[src/rtl/vlc_pkg.sv]
// Shared types and helpers for the VLC bit packer: widths, FSM states,
// registered output record and the fill-to-byte-count helper.
package vlc_pkg;
  localparam int CODE_W = 32;
  localparam int LEN_W  = 6;

  typedef enum logic {ACTIVE = 1'b0, FLUSH2 = 1'b1} state_t;

  typedef struct packed {
    logic              valid;
    logic [CODE_W-1:0] word;
    logic [2:0]        bytes;
    logic              last;
  } out_t;

  // ceil(bits/8) for 1..32 payload bits
  function automatic logic [2:0] fill_to_bytes(input logic [6:0] bits);
    return 3'((bits + 7'd7) >> 3);
  endfunction
endpackage

[src/rtl/vlc_code_mask.sv]
// Clears the code bits at and above in_len so codes can be OR-ed into the accumulator.
module vlc_code_mask
  import vlc_pkg::*;
(
  input  logic [CODE_W-1:0] code,
  input  logic [LEN_W-1:0]  len,
  output logic [CODE_W-1:0] masked
);
  // shifts of 32 or more leave the mask all ones
  assign masked = code & ~({CODE_W{1'b1}} << len);
endmodule

[src/rtl/vlc_bit_packer.sv]
// Packs right-aligned variable-length codes MSB-first into 32-bit big-endian
// words; flush zero-pads to a byte boundary and marks the final word last.
module vlc_bit_packer
  import vlc_pkg::*;
(
  input  logic              clock,
  input  logic              reset_n,
  input  logic              run,
  input  logic              in_valid,
  input  logic [CODE_W-1:0] in_code,
  input  logic [LEN_W-1:0]  in_len,
  input  logic              flush,
  output logic              out_valid,
  output logic [CODE_W-1:0] out_word,
  output logic [2:0]        out_bytes,
  output logic              out_last,
  output logic [31:0]       bit_count,
  output logic              busy,
  output logic              error
);
  state_t      state_q, state_d;
  logic [63:0] acc_q, acc_d, acc_app;
  logic [5:0]  fill_q, fill_d;
  logic [5:0]  res_q, res_d;
  logic [31:0] cnt_q, cnt_d;
  logic        err_q, err_d;
  out_t        out_q, out_d;

  logic [CODE_W-1:0] masked;
  logic              len_ok, accept;
  logic [6:0]        new_fill, shamt;

  vlc_code_mask u_mask (
    .code   (in_code),
    .len    (in_len),
    .masked (masked)
  );

  assign len_ok   = (in_len <= 6'd32);
  assign accept   = in_valid && len_ok && (state_q == ACTIVE);
  assign new_fill = {1'b0, fill_q} + (accept ? {1'b0, in_len} : 7'd0);
  // acc is MSB-aligned: the new code lands directly below the current fill
  assign shamt    = 7'd64 - new_fill;
  assign acc_app  = accept ? (acc_q | ({32'b0, masked} << shamt)) : acc_q;

  always_comb begin
    state_d = state_q;
    acc_d   = acc_q;
    fill_d  = fill_q;
    res_d   = res_q;
    cnt_d   = cnt_q;
    err_d   = err_q;
    out_d   = '0;
    case (state_q)
      ACTIVE: begin
        if (in_valid && !len_ok) err_d = 1'b1;
        if (accept) cnt_d = cnt_q + {26'b0, in_len};
        if (flush) begin
          fill_d = '0;
          acc_d  = '0;
          if (new_fill != 7'd0) begin
            out_d.valid = 1'b1;
            out_d.word  = acc_app[63:32];
            if (new_fill <= 7'd32) begin
              out_d.bytes = fill_to_bytes(new_fill);
              out_d.last  = 1'b1;
            end else begin
              out_d.bytes = 3'd4;
              acc_d       = {acc_app[31:0], 32'b0};
              res_d       = {1'b0, new_fill[4:0]};
              state_d     = FLUSH2;
            end
          end
        end else if (new_fill >= 7'd32) begin
          out_d.valid = 1'b1;
          out_d.word  = acc_app[63:32];
          out_d.bytes = 3'd4;
          acc_d       = {acc_app[31:0], 32'b0};
          fill_d      = {1'b0, new_fill[4:0]};
        end else begin
          acc_d  = acc_app;
          fill_d = new_fill[5:0];
        end
      end
      FLUSH2: begin
        // residual is drained unconditionally; anything offered now is lost
        if (in_valid || flush) err_d = 1'b1;
        out_d.valid = 1'b1;
        out_d.word  = acc_q[63:32];
        out_d.bytes = fill_to_bytes({1'b0, res_q});
        out_d.last  = 1'b1;
        acc_d       = '0;
        fill_d      = '0;
        res_d       = '0;
        state_d     = ACTIVE;
      end
      default: state_d = ACTIVE;
    endcase
  end

  always_ff @(posedge clock or negedge reset_n) begin
    if (!reset_n) begin
      state_q <= ACTIVE;
      acc_q   <= '0;
      fill_q  <= '0;
      res_q   <= '0;
      cnt_q   <= '0;
      err_q   <= 1'b0;
      out_q   <= '0;
    end else if (!run) begin
      state_q <= ACTIVE;
      acc_q   <= '0;
      fill_q  <= '0;
      res_q   <= '0;
      cnt_q   <= '0;
      err_q   <= 1'b0;
      out_q   <= '0;
    end else begin
      state_q <= state_d;
      acc_q   <= acc_d;
      fill_q  <= fill_d;
      res_q   <= res_d;
      cnt_q   <= cnt_d;
      err_q   <= err_d;
      out_q   <= out_d;
    end
  end

  assign out_valid = out_q.valid;
  assign out_word  = out_q.word;
  assign out_bytes = out_q.bytes;
  assign out_last  = out_q.last;
  assign bit_count = cnt_q;
  assign busy      = (state_q == FLUSH2);
  assign error     = err_q;
endmodule
[config.mk]
export PLATFORM = asap7
export DESIGN_NAME = vlc_bit_packer
export DESIGN_NICKNAME = d
export VERILOG_FILES = /design/src/rtl/vlc_pkg.sv /design/src/rtl/vlc_code_mask.sv /design/src/rtl/vlc_bit_packer.sv
export SDC_FILE = /design/constraint.sdc
export NUM_CORES = 1
export LEC_CHECK = 0
export BUFFER_PORTS_ARGS = -buffer_cell BUFx4_ASAP7_75t_R
export CAP_MARGIN = 20
export CORE_ASPECT_RATIO = 0.8
export CORE_MARGIN = 0.5
export CORE_UTILIZATION = 61
export CORNER = BC
export DETAILED_ROUTE_END_ITERATION = 10
export PLACE_DENSITY = 0.83
export SLEW_MARGIN = 20
export SYNTH_ARGS = -nofsm -noshare
export SYNTH_HDL_FRONTEND = slang
export SYNTH_SLANG_ARGS = --single-unit
export TNS_END_PERCENT = 100
[constraint.sdc]
# times in ps, capacitances in fF
create_clock -name clock -period 670 [get_ports clock]
set_input_delay 33.5 -clock clock [delete_from_list [all_inputs] [get_ports clock]]
set_output_delay 33.5 -clock clock [all_outputs]
set_load 1 [all_outputs]
# Yosys cells after proc, flatten, opt, wreduce, memory -nomap -nowiden
# Cells that the tools add are included.
# op_classes
addsub,5
multipliers,0
div,0
order_cmp,3
n_eq_ne,7
shifts,2
n_mux,37
bitwise_logic,4
reduce_logical,9
# op_table
operator,count
64-bit two-way mux,6
64-bit case mux with 2 select lines,1
32-bit two-way mux,3
37-bit two-way mux,2
37-bit case mux with 2 select lines,1
36-bit two-way mux,2
64-bit bitwise OR,1
32-bit by 7-bit left shift with 64-bit output,1
6-bit two-way mux,8
32-bit by 6-bit adder with 32-bit output,1
32-bit AND,1
32-bit NOT,1
"32-bit by 6-bit left shift with 32-bit output, first input constant",1
6-bit case mux with 2 select lines,2
"6-bit by 3-bit adder with 6-bit output, second input constant",2
1-bit two-way mux,9
"3-bit by 2-bit != test with 1-bit output, second input constant",3
6-bit by 6-bit adder with 7-bit output,1
"7-bit by 6-bit >= comparator with 1-bit output, second input constant",1
"7-bit by 6-bit <= comparator with 1-bit output, second input constant",1
7-bit nonzero test,1
"7-bit subtractor, first input constant",1
"6-bit <= comparator, second input constant",1
"3-bit != test, second input constant",2
10 further kinds,14
# word_totals
reg_bits,147
latchBits,0
mem_bits_rw,0
rom_bits,0
inputBits,43
output_inout_bits,71
wordCells,77
n_memories,0

# Longest topological paths before layout
# Gate-level depths: netlist of run 1.
# logic_depth
ltp_word,14
mapped_depth,21
mapped_depth_nobuf,15

# Modules after synthesis
# From an unflattened synthesis of run 1, not the netlist that was laid out.
# hier_totals
cells_unflattened,1261
hier_area_um2,162.421
# modules_own_cells
module,instances,cells_per_inst,area_each_um2,seq_area_each_um2
vlc_bit_packer,1,1204,156.502,54.967
vlc_code_mask,1,57,5.919,0.000

# Worst setup path before layout of run 1
# No wires, ideal clock.
# synth_path
path_kind,register -> register
startpoint,register state_q (netlist: busy)
endpoint,register acc_q[58]
setup_ps,14.8
arrival_ps,472.6
required_time_ps,655.2
slack_ps,182.6
stages_incl_launch_ff,21
n_path_buf,8
period_less_slack_ps,487.4
cell_sequence,DFFASRHQNx1 > BUFx4f > AND2x4 > AND4x1 > BUFx6f > INVx3 > BUFx3 > BUFx2 > FAx1 > BUFx2 > INVx1 > OA21x2 > BUFx2 > XNOR2x2 > BUFx2 > BUFx2 > AO21x1 > OA211x2 > AOI21x1 > AO21x1 > AO222x2
# synth_between
elab_chain_cells,13
elab_cells_between_ends,17
cone_classes,add/sub (2); order compare (2); shift (1); mux (8); bitwise (2); reduce/logical (2)
# synth_rtl
item,line_no,rtl
start: declaration,vlc_bit_packer.sv:21,"state_t state_q, state_d;"
start signal: assignment,vlc_bit_packer.sv:119,state_q <= state_d;
1-bit NOT,-,
1-bit logical AND,vlc_bit_packer.sv:40,assign accept = in_valid && len_ok && (state_q == ACTIVE);
6-bit two-way mux,vlc_bit_packer.sv:41,"assign new_fill = {1'b0, fill_q} + (accept ? {1'b0, in_len} : 7'd0);"
6-bit by 6-bit adder with 7-bit output,vlc_bit_packer.sv:41,
7-bit subtractor,vlc_bit_packer.sv:43,assign shamt = 7'd64 - new_fill;
32-bit by 7-bit left shift with 64-bit output,vlc_bit_packer.sv:44,"assign acc_app = accept ? (acc_q | ({32'b0, masked} << shamt)) : acc_q;"
64-bit bitwise OR,vlc_bit_packer.sv:44,
64-bit two-way mux,vlc_bit_packer.sv:44,
64-bit two-way mux,vlc_bit_packer.sv:64,if (new_fill <= 7'd32) begin
64-bit two-way mux,vlc_bit_packer.sv:61,if (new_fill != 7'd0) begin
64-bit two-way mux,vlc_bit_packer.sv:58,if (flush) begin
64-bit case mux with 2 select lines (*),vlc_bit_packer.sv:54,case (state_q)
64-bit two-way mux (*),vlc_bit_packer.sv:110,end else if (!run) begin
end signal: assignment,vlc_bit_packer.sv:104,acc_q <= '0;
end signal: assignment,vlc_bit_packer.sv:112,acc_q <= '0;
end signal: assignment,vlc_bit_packer.sv:120,acc_q <= acc_d;
end: declaration,vlc_bit_packer.sv:22,"logic [63:0] acc_q, acc_d, acc_app;"
# Every way passes the cells marked *; elsewhere a longest branch is shown, timed or not.
# A chain may end at the register's enable or synchronous reset.

# Final worst setup path of run 1
# layout_path
startpoint,register state_q (netlist: busy)
endpoint,"register out_q, in the netlist out_word[30]"
# layout_between
elab_chain_cells,12
elab_cells_between_ends,15
cone_classes,add/sub (2); order compare (1); shift (1); mux (7); bitwise (2); reduce/logical (2)
# layout_rtl
item,line_no,rtl
1-bit NOT,-,
1-bit logical AND,vlc_bit_packer.sv:40,
6-bit two-way mux,vlc_bit_packer.sv:41,
6-bit by 6-bit adder with 7-bit output,vlc_bit_packer.sv:41,
7-bit subtractor,vlc_bit_packer.sv:43,
32-bit by 7-bit left shift with 64-bit output,vlc_bit_packer.sv:44,
64-bit bitwise OR,vlc_bit_packer.sv:44,
64-bit two-way mux,vlc_bit_packer.sv:44,
36-bit two-way mux / 37-bit two-way mux (equally long branches),"vlc_bit_packer.sv:74, vlc_bit_packer.sv:61",
36-bit two-way mux,vlc_bit_packer.sv:58,
37-bit case mux with 2 select lines (*),vlc_bit_packer.sv:54,
37-bit two-way mux (*),vlc_bit_packer.sv:110,
end signal: assignment,vlc_bit_packer.sv:125,out_q <= out_d;
end: declaration,vlc_bit_packer.sv:27,"out_t out_q, out_d;"
# Marks and branches as above.

==> results of run 1 <==
-- layout by cell type, fill, tap and decap left out, types with 5 or more instances in the layout --
cell	n
DFFASRHQNx1	145
TIEHIx1	145
INVx1	138
BUFx4	114
AND3x1	110
AO21x1	106
OA21x2	95
AND2x2	75
OA211x2	61
OR3x1	50
NAND2x1	43
AO32x1	32
NOR2x1	32
OAI21x1	31
OR2x2	27
AOI21x1	25
AND4x1	25
XNOR2x2	23
OR4x1	22
AO221x1	18
BUFx10	16
AO22x1	12
AOI211x1	12
AO222x2	8
XOR2x2	7
OAI22x1	7
BUFx3	7
INVx5	6
OR5x1	5
AO31x2	5
AO211x2	5
-- critical path, cell delays in order, from the launching register on --
cell	delay, ps
DFFASRHQNx1	63
NAND2x1	30
AOI21x1	41
NAND2x1	19
FAx1	58
BUFx3	41
INVx1	20
OA21x2	29
XNOR2x2	63
OR3x1	38
OA211x2	26
AO21x1	19
OA21x2	19
AO221x1	21
OA211x2	27
-- sequential cells by signal, indices dropped and copies added (netlist names) --
name,flops
out_word,32
busy,1
res_q,5
out_valid,1
out_bytes,3
error,1
acc_q,64
fill_q,5
bit_count,32
out_last,1
-- layer usage --
layer  GRT usage  vias to the layer above
M1             -                     4725
M2         0.389                     7083
M3         0.292                     1330
M4        0.0427                      136
M5        0.0289                        4
M6             0                        0
M7             0                        -
-- final cells by class --
type                    count  share of cell area
multi-input cells         873               0.510
well taps                 106              0.0169
clock buffers              20              0.0220
flip-flops and latches    145               0.301
tie cells                 145              0.0348
repair buffers            124              0.0699
inverters                 140              0.0338
clock inverters            12              0.0117
-- cells by family (layout without fill, tap and decap cells) --
logic type	count (synthesis)	count (layout)	synth area share
AOI/OAI and AO/OA	432	432	0.307
xor gates and xnor gates	33	33	0.0329
adders and majority gates	7	7	0.00701
buffers and inverters	241	296	0.0874
DFF	145	145	0.339
other	1	145	0.000270
and+or+nand+nor	401	401	0.226
-- synth_stat cells (3+ instances only) --
cell	number	area, sq um
NAND2x1	43	3.76
BUFx6f	5	0.729
NOR2x1	32	2.80
AO32x1	32	3.73
OR5x1	5	0.583
NAND3x1	4	0.642
AND4x1	25	2.55
AO221x1	18	2.62
OA21x2	95	9.70
AO22x1	12	1.57
AOI211x1	12	2.10
XNOR2x2	23	3.69
INVx1	138	6.04
AND2x4	4	0.583
DFFASRHQNx1	145	55.0
MAJx2	4	0.525
OR2x2	27	2.36
BUFx3	13	1.14
AO21x1	106	9.27
OA211x2	61	7.12
AND2x2	75	6.56
OR4x1	22	2.25
AND3x1	110	9.62
OA22x2	4	0.583
OAI22x1	7	1.02
XOR2x2	7	1.12
AOI21x1	25	2.92
AO31x2	5	1.17
AO222x2	8	1.40
OAI21x1	31	3.62
XNOR2x1	3	0.525
OA31x2	4	0.875
AOI22x1	3	0.437
FAx1	3	0.612
AO211x2	5	1.17
BUFx2	81	5.90
OR3x1	50	4.37
-- final timing paths --
| kind | endpoint | from | cells after the start |
|---|---|---|---|
| worst max-delay path | out_word[30] | busy | 14 |
| worst min-delay path | bit_count[28] | run | 2 |
| worst max register to register | out_word[30] | busy | 14 |
| worst min register to register | out_word[12] | acc_q[44] | 1 |
| max in group asynchronous | acc_q[33] | reset_n | 3 |
| min in group asynchronous | acc_q[47] | reset_n | 3 |
-- report_power, final --
group / internal, mW / total, mW / switching (mW)
Clock: 0.183 / 0.341 / 0.157
Combinational: 0.168 / 0.390 / 0.222
Sequential: 0.196 / 0.201 / 0.00456
Total: 0.548 / 0.932 / 0.384
-- through the flow --
stage               utilization  instance area, sq um  power, mW  instances  hold slack, ps
detailed placement        0.677                   176      0.586       1530            38.9
global route              0.703                   182      0.955       1565           0.644
floorplan                     -                   168      0.539       1404            16.6
CTS                       0.701                   182      0.924       1562            2.89
global placement          0.677                   176      0.583       1529            38.6
finish                    0.703                   182      0.932       1565            3.25
-- what timing repair did --
item                      4_1_cts  5_1_grt
hold buffers                    0        2
resized for setup               0        0
hold endpoints to repair        0       28
==> summary.md, run 1 <==
| Metric | Value |
|---|---|
| Starting Density | `0.624` |
| Slew Viols, Final | `0` |
| # IOs | `114` |
| Max_slew headroom | `0.399` |
| Fill count | `1370` |
| Final hold vios | `0` |
| Ys flop type | `DFFASRHQNx1` |
| ANT nets after route | `0` |
| Max Fanout on Critical Path | `44` |
| Global-route wire length before repair | `5.85 mm` |
| Mean post-synth cell area | `0.129 sq um` |
| Status | `completed` |
| Initial drt markers | `659` |
| FF+latch count, synth | `145` |
| Total number of vias | `13300` |
| Top layer in use | `M6` |
| DRT M2 WL | `1.26 mm` |
| Critical path required time | `726 ps` |
| RSZ-0062 raised after global routing | `false` |
| Clock period minus worst slack | `557 ps` |
| Sequential fraction of the synthesis area | `0.339` |
| Input/output buffers | `113` |
| Overflow after GRT | `0` |
| Overall global routing resource usage | `0.153` |
| # DRC | `0` |
| Diodes inserted | `0` |
| Crit end category | `register` |
| Share of cells above drive strength 1 | `0.332` |
| Worst-skew pair later-pin latency | `67 ps` |
| Clock skew | `8.45 ps` |
| Max Fclk | `1790 MHz` |
| Post-CTS Setup Bufs | `0` |
| Setup Viol. Count Final | `0` |
| Crit share post-route | `0.832` |
| Multi-input logic area | `93.0 sq um` |
| Max-cap violations | `0` |
| Synth cell types | `47` |
| Peak supply drop | `3080 uV` |
| Post-place setup slack | `127 ps` |
| R2R Setup Slk | `113 ps` |
| Slew at the pin closest to its max-slew limit | `192 ps` |
| CTS Buf Count | `17` |
| WL M4 | `648 um` |
| # nets final | `1492` |
| Critical Path Source Type | `register` |
| Pin count of the biggest net entering global routing | `95` |
| Total area of sequential cells | `55.0 sq um` |
| Die H | `15.6 um` |
| Synth-to-layout area growth | `12.5%` |
| CTS Buffer Depth | `2` |
| Via/cell ratio | `8.48` |
| Number of core rows | `53` |
| Mapped Area | `162 sq um` |
| Clk sinks | `145` |
| Detailed Place HPWL | `2.74 mm` |
| Fin worst setup slack | `113 ps` |
| DR WL/cell | `2.45 um` |
| Gate Count Post-Synth | `1260` |
| Die W | `19.2 um` |
| Clk slew on worst S/H paths | `16 ps` |
| Ys async rst share | `1.00` |
| Core area | `260 sq um` |
| Htree depth | `4` |
| Leak pwr | `101 nW` |
| Power density over the cells | `5110 nW/um^2` |
| Arr. time, crit path | `613 ps` |
| Final RePlAce weighted congestion | `0.627` |
| Drt pass-1 iters | `6` |
| Number of global-route vias before repair | `11200` |
| Warnings from Yosys | `1` |
| Clock Root Buffer | `BUFx4` |
| Post-Route WL | `3.83 mm` |
| Die area | `300 sq um` |
| TritonCTS clock tree | `done` |
| Hold Path Class | `input pin to register` |
| Setup TNS | `0 ps` |
| WS Path Type | `register to register` |
| M3 Wirelength | `1.83 mm` |
(Power assumes the default switching activity.)
==> inputs of run 2 (changes only) <==
CORE_UTILIZATION = 55   (was 61)
PLACE_DENSITY = 0.79   (was 0.83)
clock period = 470 ps   (was 670 ps; I/O delays follow)
==> summary.md, run 2 (same netlist as run 1, synthesis figures left out) <==
| Metric | Value |
|---|---|
| Hold path start | `flush (was run)` |
| Post-Route WL | `3.98 mm (was 3.83 mm)` |
| CTS Buf Count | `17 (unchanged)` |
| M3 Wirelength | `1.87 mm (was 1.83 mm)` |
| Status | `completed (unchanged)` |
| Number of global-route vias before repair | `11400 (was 11200)` |
| Starting Density | `0.561 (was 0.624)` |
| Via/cell ratio | `8.47 (was 8.48)` |
| RSZ-0062 raised after global routing | `false (unchanged)` |
| Critical Path Source Type | `register (unchanged)` |
| Clock Root Buffer | `BUFx4 (unchanged)` |
| DR WL/cell | `2.47 um (was 2.45 um)` |
| Final hold vios | `0 (unchanged)` |
| Clock power share | `0.355 (was 0.365)` |
| Crit end category | `register (unchanged)` |
| Pin count of the biggest net entering global routing | `108 (was 95)` |
| Peak supply drop | `3280 uV (was 3080 uV)` |
| Setup TNS | `0 ps (unchanged)` |
| Overflow after GRT | `0 (unchanged)` |
| WL M4 | `636 um (was 648 um)` |
| Multi-input logic area | `93.0 sq um (unchanged)` |
| Top layer in use | `M6 (unchanged)` |
| RR Startpoint | `busy (unchanged)` |
| TritonCTS clock tree | `done (unchanged)` |
| Total number of vias | `13600 (was 13300)` |
| Dpl cells | `1568 (was 1530)` |
| # DRC | `0 (unchanged)` |
| Worst Setup SP | `busy (unchanged)` |
| # nets final | `1531 (was 1492)` |
| Detailed Place HPWL | `2.87 mm (was 2.74 mm)` |
| Clk slew on worst S/H paths | `14 ps (was 16 ps)` |
| Setup Viol. Count Final | `0 (unchanged)` |
| WS Path Type | `register to register (unchanged)` |
| Max_slew headroom | `0.636 (was 0.399)` |
| Die W | `20.2 um (was 19.2 um)` |
| Max-cap violations | `0 (unchanged)` |
| R2R Setup Slk | `17 ps (was 113 ps)` |
| Global-route wire length before repair | `6.10 mm (was 5.85 mm)` |
| Input/output buffers | `113 (unchanged)` |
| Clock period minus worst slack | `453 ps (was 557 ps)` |
| Arr. time, crit path | `510 ps (was 613 ps)` |
| DRT M2 WL | `1.38 mm (was 1.26 mm)` |
| Fill count | `1537 (was 1370)` |
| Clock skew | `8.38 ps (was 8.45 ps)` |
| Sw Pwr | `0.568 mW (was 0.384 mW)` |
| ANT nets after route | `0 (unchanged)` |
| Number of core rows | `56 (was 53)` |
| Die H | `16.4 um (was 15.6 um)` |
| Final RePlAce weighted congestion | `0.640 (was 0.627)` |
| Synth-to-layout area growth | `15.7% (was 12.5%)` |
| # IOs | `114 (unchanged)` |
| Largest Register | `acc_q (unchanged)` |
| Hold Path Class | `input pin to register (unchanged)` |
| Util after Layout | `0.649 (was 0.703)` |
| Overall global routing resource usage | `0.145 (was 0.153)` |
| Post-CTS sizing | `0 (unchanged)` |
| Total area of sequential cells | `55.0 sq um (unchanged)` |
| Htree depth | `4 (unchanged)` |
| Clk sinks | `145 (unchanged)` |
| Initial drt markers | `523 (was 659)` |
| Most frequent cells in the layout | `145 x DFFASRHQNx1, 145 x TIEHIx1, 137 x INVx1 (was 145 x DFFASRHQNx1, 145 x TIEHIx1, 138 x INVx1)` |
| CTS Buffer Depth | `2 (unchanged)` |
| Internal Power | `0.777 mW (was 0.548 mW)` |
| Number of flip-flops in the largest register | `64 (unchanged)` |
| Max Fanout on Critical Path | `16 (was 44)` |
| Crit share post-route | `0.964 (was 0.832)` |
| Share of cells above drive strength 1 | `0.350 (was 0.332)` |
| Core area | `289 sq um (was 260 sq um)` |
| Sw Ratio | `0.422 (was 0.412)` |
| Leak pwr | `104 nW (was 101 nW)` |
| Drt pass-1 iters | `4 (was 6)` |
| Slew Viols, Final | `0 (unchanged)` |
| Diodes inserted | `0 (unchanged)` |
| Max Fclk | `2210 MHz (was 1790 MHz)` |
| Die area | `330 sq um (was 300 sq um)` |
| Combinational power share | `0.432 (was 0.419)` |
| Power density over the cells | `7170 nW/um^2 (was 5110 nW/um^2)` |
| Slew at the pin closest to its max-slew limit | `117 ps (was 192 ps)` |
| Final Non-Filler Cells | `1610 (was 1565)` |
| Worst-skew pair later-pin latency | `68 ps (was 67 ps)` |
| Critical path required time | `526 ps (was 726 ps)` |
| Sequential power share | `0.213 (was 0.216)` |
-- run 2: changes by cell type in the layout (fill, tap and decap cells not counted), sizes merged --
cell     change
BUF         +37
CKINVDC      +5
INV          -3
-- run 2: what timing repair did --
action,CTS,global route
endpoints found under the hold margin,22,24
setup endpoints to repair,0,11
hold buffers,3,4
setup buffers,0,1
-- run 2: metal layers --
| layer | up-vias | global-route usage |
|---|---|---|
| M7 | - | 0 |
| M3 | 1320 | 0.276 |
| M4 | 130 | 0.0411 |
| M2 | 7373 | 0.370 |
| M6 | 0 | 0 |
| M1 | 4802 | - |
| M5 | 6 | 0.0250 |
-- run 2: layout make-up --
type | instances | share of cell area
Tap cell | 112 | 0.0174
Sequential cell | 145 | 0.293
Inverter | 140 | 0.0330
Clock buffer | 18 | 0.0192
Clock inverter | 14 | 0.0185
Timing Repair Buffer | 163 | 0.0893
Multi-Input combinational cell | 873 | 0.496
Tie cell | 145 | 0.0338
-- run 2: stage by stage --
stage / hold WS, ps / worst slack [ps] / area, sq um / power [mW]
CTS: 1.08 / 18.6 / 187 / 1.33
detailed placement: 38.9 / 23.5 / 179 / 0.857
global placement: 38.6 / 28.3 / 179 / 0.854
finish: 5.10 / 16.8 / 188 / 1.35
global route: 3.53 / 7.66 / 188 / 1.38
floorplan: 6.60 / 0.602 / 169 / 0.768
-- run 2: path summary, 6_finish.rpt --
| kind | to | cells after the start |
|---|---|---|
| max reg2reg | acc_q[45] | 15 |
| min | out_bytes[0] | 4 |
| min in group asynchronous | bit_count[30] | 5 |
| min reg2reg | out_word[12] | 1 |
| max | acc_q[45] | 15 |
| max in group asynchronous | out_word[30] | 6 |
-- run 2: power by group through the flow --
stage / clock network [mW] / logic (mW) / registers [mW]
after CTS: 0.478 / 0.566 / 0.286
after global placement: 0 / 0.561 / 0.293
after floorplan: 0 / 0.476 / 0.292
after global routing: 0.494 / 0.596 / 0.286
after detailed placement: 0 / 0.564 / 0.293
final: 0.478 / 0.582 / 0.286
-- run 2: worst max-delay path, cell delays in order (launching register included) --
cell,delay [ps]
DFFASRHQNx1,46
AND2x4,20
AND4x1,31
INVx3,9
FAx1,32
XOR2x2,27
OR4x1,34
AOI221x1,22
XNOR2x2,35
XOR2x2,45
BUFx3,31
AND3x1,26
AO21x1,21
OAI21x1,9
AO221x1,25
AO32x1,24
==> inputs of run 3 (changes only) <==
CORE_MARGIN = 1   (was 0.5)
==> summary.md, run 3 (same netlist as run 1, synthesis figures left out) <==
| Metric | Value |
|---|---|
| Slew at the pin closest to its max-slew limit | `228 ps (was 117 ps)` |
| Share of cells above drive strength 1 | `0.347 (was 0.350)` |
| CP cell instances | `AND2x4, AND4x1, INVx3, FAx1, BUFx3, OA211x2, AND3x1, OR4x1, NOR2x1, OA33x2, NOR2x1, AO21x1, AO21x1, AO222x2 (was AND2x4, AND4x1, INVx3, FAx1, XOR2x2, OR4x1, AOI221x1, XNOR2x2, XOR2x2, BUFx3, AND3x1, AO21x1, OAI21x1, AO221x1, AO32x1)` |
| Max Fanout on Critical Path | `43 (was 16)` |
| Slew Viols, Final | `0 (unchanged)` |
| Final Non-Filler Cells | `1604 (was 1610)` |
| ANT nets after route | `0 (unchanged)` |
| Critical path required time | `528 ps (was 526 ps)` |
| Fin worst setup slack | `3.25 ps (was 16.8 ps)` |
| Max-cap violations | `0 (unchanged)` |
| TritonCTS clock tree | `done (unchanged)` |
| Most frequent cells in the layout | `145 x DFFASRHQNx1, 145 x TIEHIx1, 137 x INVx1 (unchanged)` |
| Number of global-route vias before repair | `11600 (was 11400)` |
| Setup TNS | `0 ps (unchanged)` |
| Input/output buffers | `113 (unchanged)` |
| Multi-input logic area | `93.0 sq um (unchanged)` |
| Htree depth | `4 (unchanged)` |
| Die W | `21.2 um (was 20.2 um)` |
| Max_slew headroom | `0.289 (was 0.636)` |
| Final hold vios | `0 (unchanged)` |
| Final RePlAce weighted congestion | `0.625 (was 0.640)` |
| Sw Ratio | `0.407 (was 0.422)` |
| Overall global routing resource usage | `0.131 (was 0.145)` |
| Diodes inserted | `0 (unchanged)` |
| Combinational power share | `0.430 (was 0.432)` |
| Detailed Place HPWL | `2.96 mm (was 2.87 mm)` |
| Power density over the cells | `7250 nW/um^2 (was 7170 nW/um^2)` |
| Peak supply drop | `3230 uV (was 3280 uV)` |
| Post-Route WL | `4.01 mm (was 3.98 mm)` |
| Clock skew | `5.29 ps (was 8.38 ps)` |
| Status | `completed (unchanged)` |
| Number of flip-flops in the largest register | `64 (unchanged)` |
| Drt pass-1 iters | `4 (unchanged)` |
| Worst-skew pair later-pin latency | `65 ps (was 68 ps)` |
| Via/cell ratio | `8.43 (was 8.47)` |
| Clock Root Buffer | `BUFx4 (unchanged)` |
| Critical Path Source Type | `register (unchanged)` |
| Initial drt markers | `508 (was 523)` |
| Total number of vias | `13500 (was 13600)` |
| Min Hold Slack | `2.60 ps (was 5.10 ps)` |
| Number of core rows | `56 (unchanged)` |
| Slowest stage delay, CP | `61 ps (was 46 ps)` |
| Sw Pwr | `0.546 mW (was 0.568 mW)` |
| CTS Buffer Depth | `2 (unchanged)` |
| Leak pwr | `103 nW (was 104 nW)` |
| # DRC | `0 (unchanged)` |
| RSZ-0062 raised after global routing | `false (unchanged)` |
| Hold Path Class | `input pin to async pin (was input pin to register)` |
| WS Path Type | `register to register (unchanged)` |
| Post-CTS Setup Bufs | `0 (unchanged)` |
| Overflow after GRT | `0 (unchanged)` |
| Sequential power share | `0.213 (about the same)` |
| Setup Viol. Count Final | `0 (unchanged)` |
| CTS Buf Count | `17 (unchanged)` |
| Worst Reg-to-Reg Cells | `14 (was 15)` |
| Global-route wire length before repair | `6.19 mm (was 6.10 mm)` |
| Arr. time, crit path | `525 ps (was 510 ps)` |
| Clk sinks | `145 (unchanged)` |
| Crit share post-route | `0.993 (was 0.964)` |
| Crit end category | `register (unchanged)` |
| # IOs | `114 (unchanged)` |
| Die area | `368 sq um (was 330 sq um)` |
| Fill count | `1540 (was 1537)` |
| Total area of sequential cells | `55.0 sq um (unchanged)` |
| Clock power share | `0.357 (was 0.355)` |
| Synth-to-layout area growth | `14.3% (was 15.7%)` |
| Pin count of the biggest net entering global routing | `73 (was 108)` |
| Dpl cells | `1567 (was 1568)` |
| Slowest CP cell | `FAx1 (was DFFASRHQNx1)` |
| DR WL/cell | `2.50 um (was 2.47 um)` |
| Max Fclk | `2140 MHz (was 2210 MHz)` |
| Largest Register | `acc_q (unchanged)` |
| Internal Power | `0.797 mW (was 0.777 mW)` |
| Die H | `17.4 um (was 16.4 um)` |
| Core area | `290 sq um (was 289 sq um)` |
| Clock period minus worst slack | `467 ps (was 453 ps)` |
| # nets final | `1525 (was 1531)` |
| Starting Density | `0.559 (was 0.561)` |
| Clk slew on worst S/H paths | `14 ps (about the same)` |
| Tot Pwr | `1.34 mW (was 1.35 mW)` |
| Post-place setup slack | `18.1 ps (was 23.5 ps)` |
## run 3: cell types whose count changed in the layout (fill, tap and decap cells not counted), sizes merged
cell / before / now
BUF: 181 / 178
CKINVDC: 9 / 3
INV: 145 / 148
## run 3: worst paths after layout
kind                       startpoint          end  slack, ps
setup / recovery                 busy    acc_q[57]          3
hold / removal                reset_n        error          3
hold reg to reg             acc_q[40]  out_word[8]         35
max in group asynchronous     reset_n    acc_q[14]        350
setup reg to reg                 busy    acc_q[57]          3
min in group clock           in_valid        error          4
## run 3: stage by stage
stage | cell area [sq um] | util
2_1_floorplan | 169 | -
3_3_place_gp | 179 | 0.618
3_5_place_dp | 179 | 0.618
4_1_cts | 185 | 0.639
5_1_grt | 185 | 0.639
6_report | 185 | 0.639
## run 3: layout make-up
| cell class | instances | share of cell area |
|---|---|---|
| clock buffers | 21 | 0.0223 |
| clock inverters | 11 | 0.00928 |
| inverters | 140 | 0.0334 |
| multi-input cells | 873 | 0.502 |
| flip-flops and latches | 145 | 0.297 |
| well taps | 112 | 0.0176 |
| tie cells | 145 | 0.0342 |
| repair buffers | 157 | 0.0851 |
## run 3: routing by layer
layer	vias up	track usage	wire length (um)
M3	1246	0.248	1890
M4	122	0.0450	629
M1	4791	-	-
M5	4	0.0271	89
M2	7355	0.323	1410
M6	0	0	1
M7	-	0	0
## run 3: critical path, delay by kind of cell (launching register included)
family,cells,cell delay [ps]
AOI/OAI and AO/OA,5,150
adders and majority gates,1,61
buffers and inverters,2,53
DFF,1,50
and+or+nand+nor,6,124
## run 3: power groups by stage
stage               Combinational [mW]  Sequential (mW)  Clock (mW)
floorplan                        0.476            0.292           0
global placement                 0.563            0.293           0
detailed placement               0.565            0.293           0
CTS                              0.567            0.287       0.478
global route                     0.595            0.287       0.494
finish                           0.578            0.287       0.479
## run 3: what timing repair did
action	in CTS	in global routing
hold buffers	5	0
setup endpoints to repair	0	0
gates resized for setup	0	0
endpoints found under the hold margin	92	0
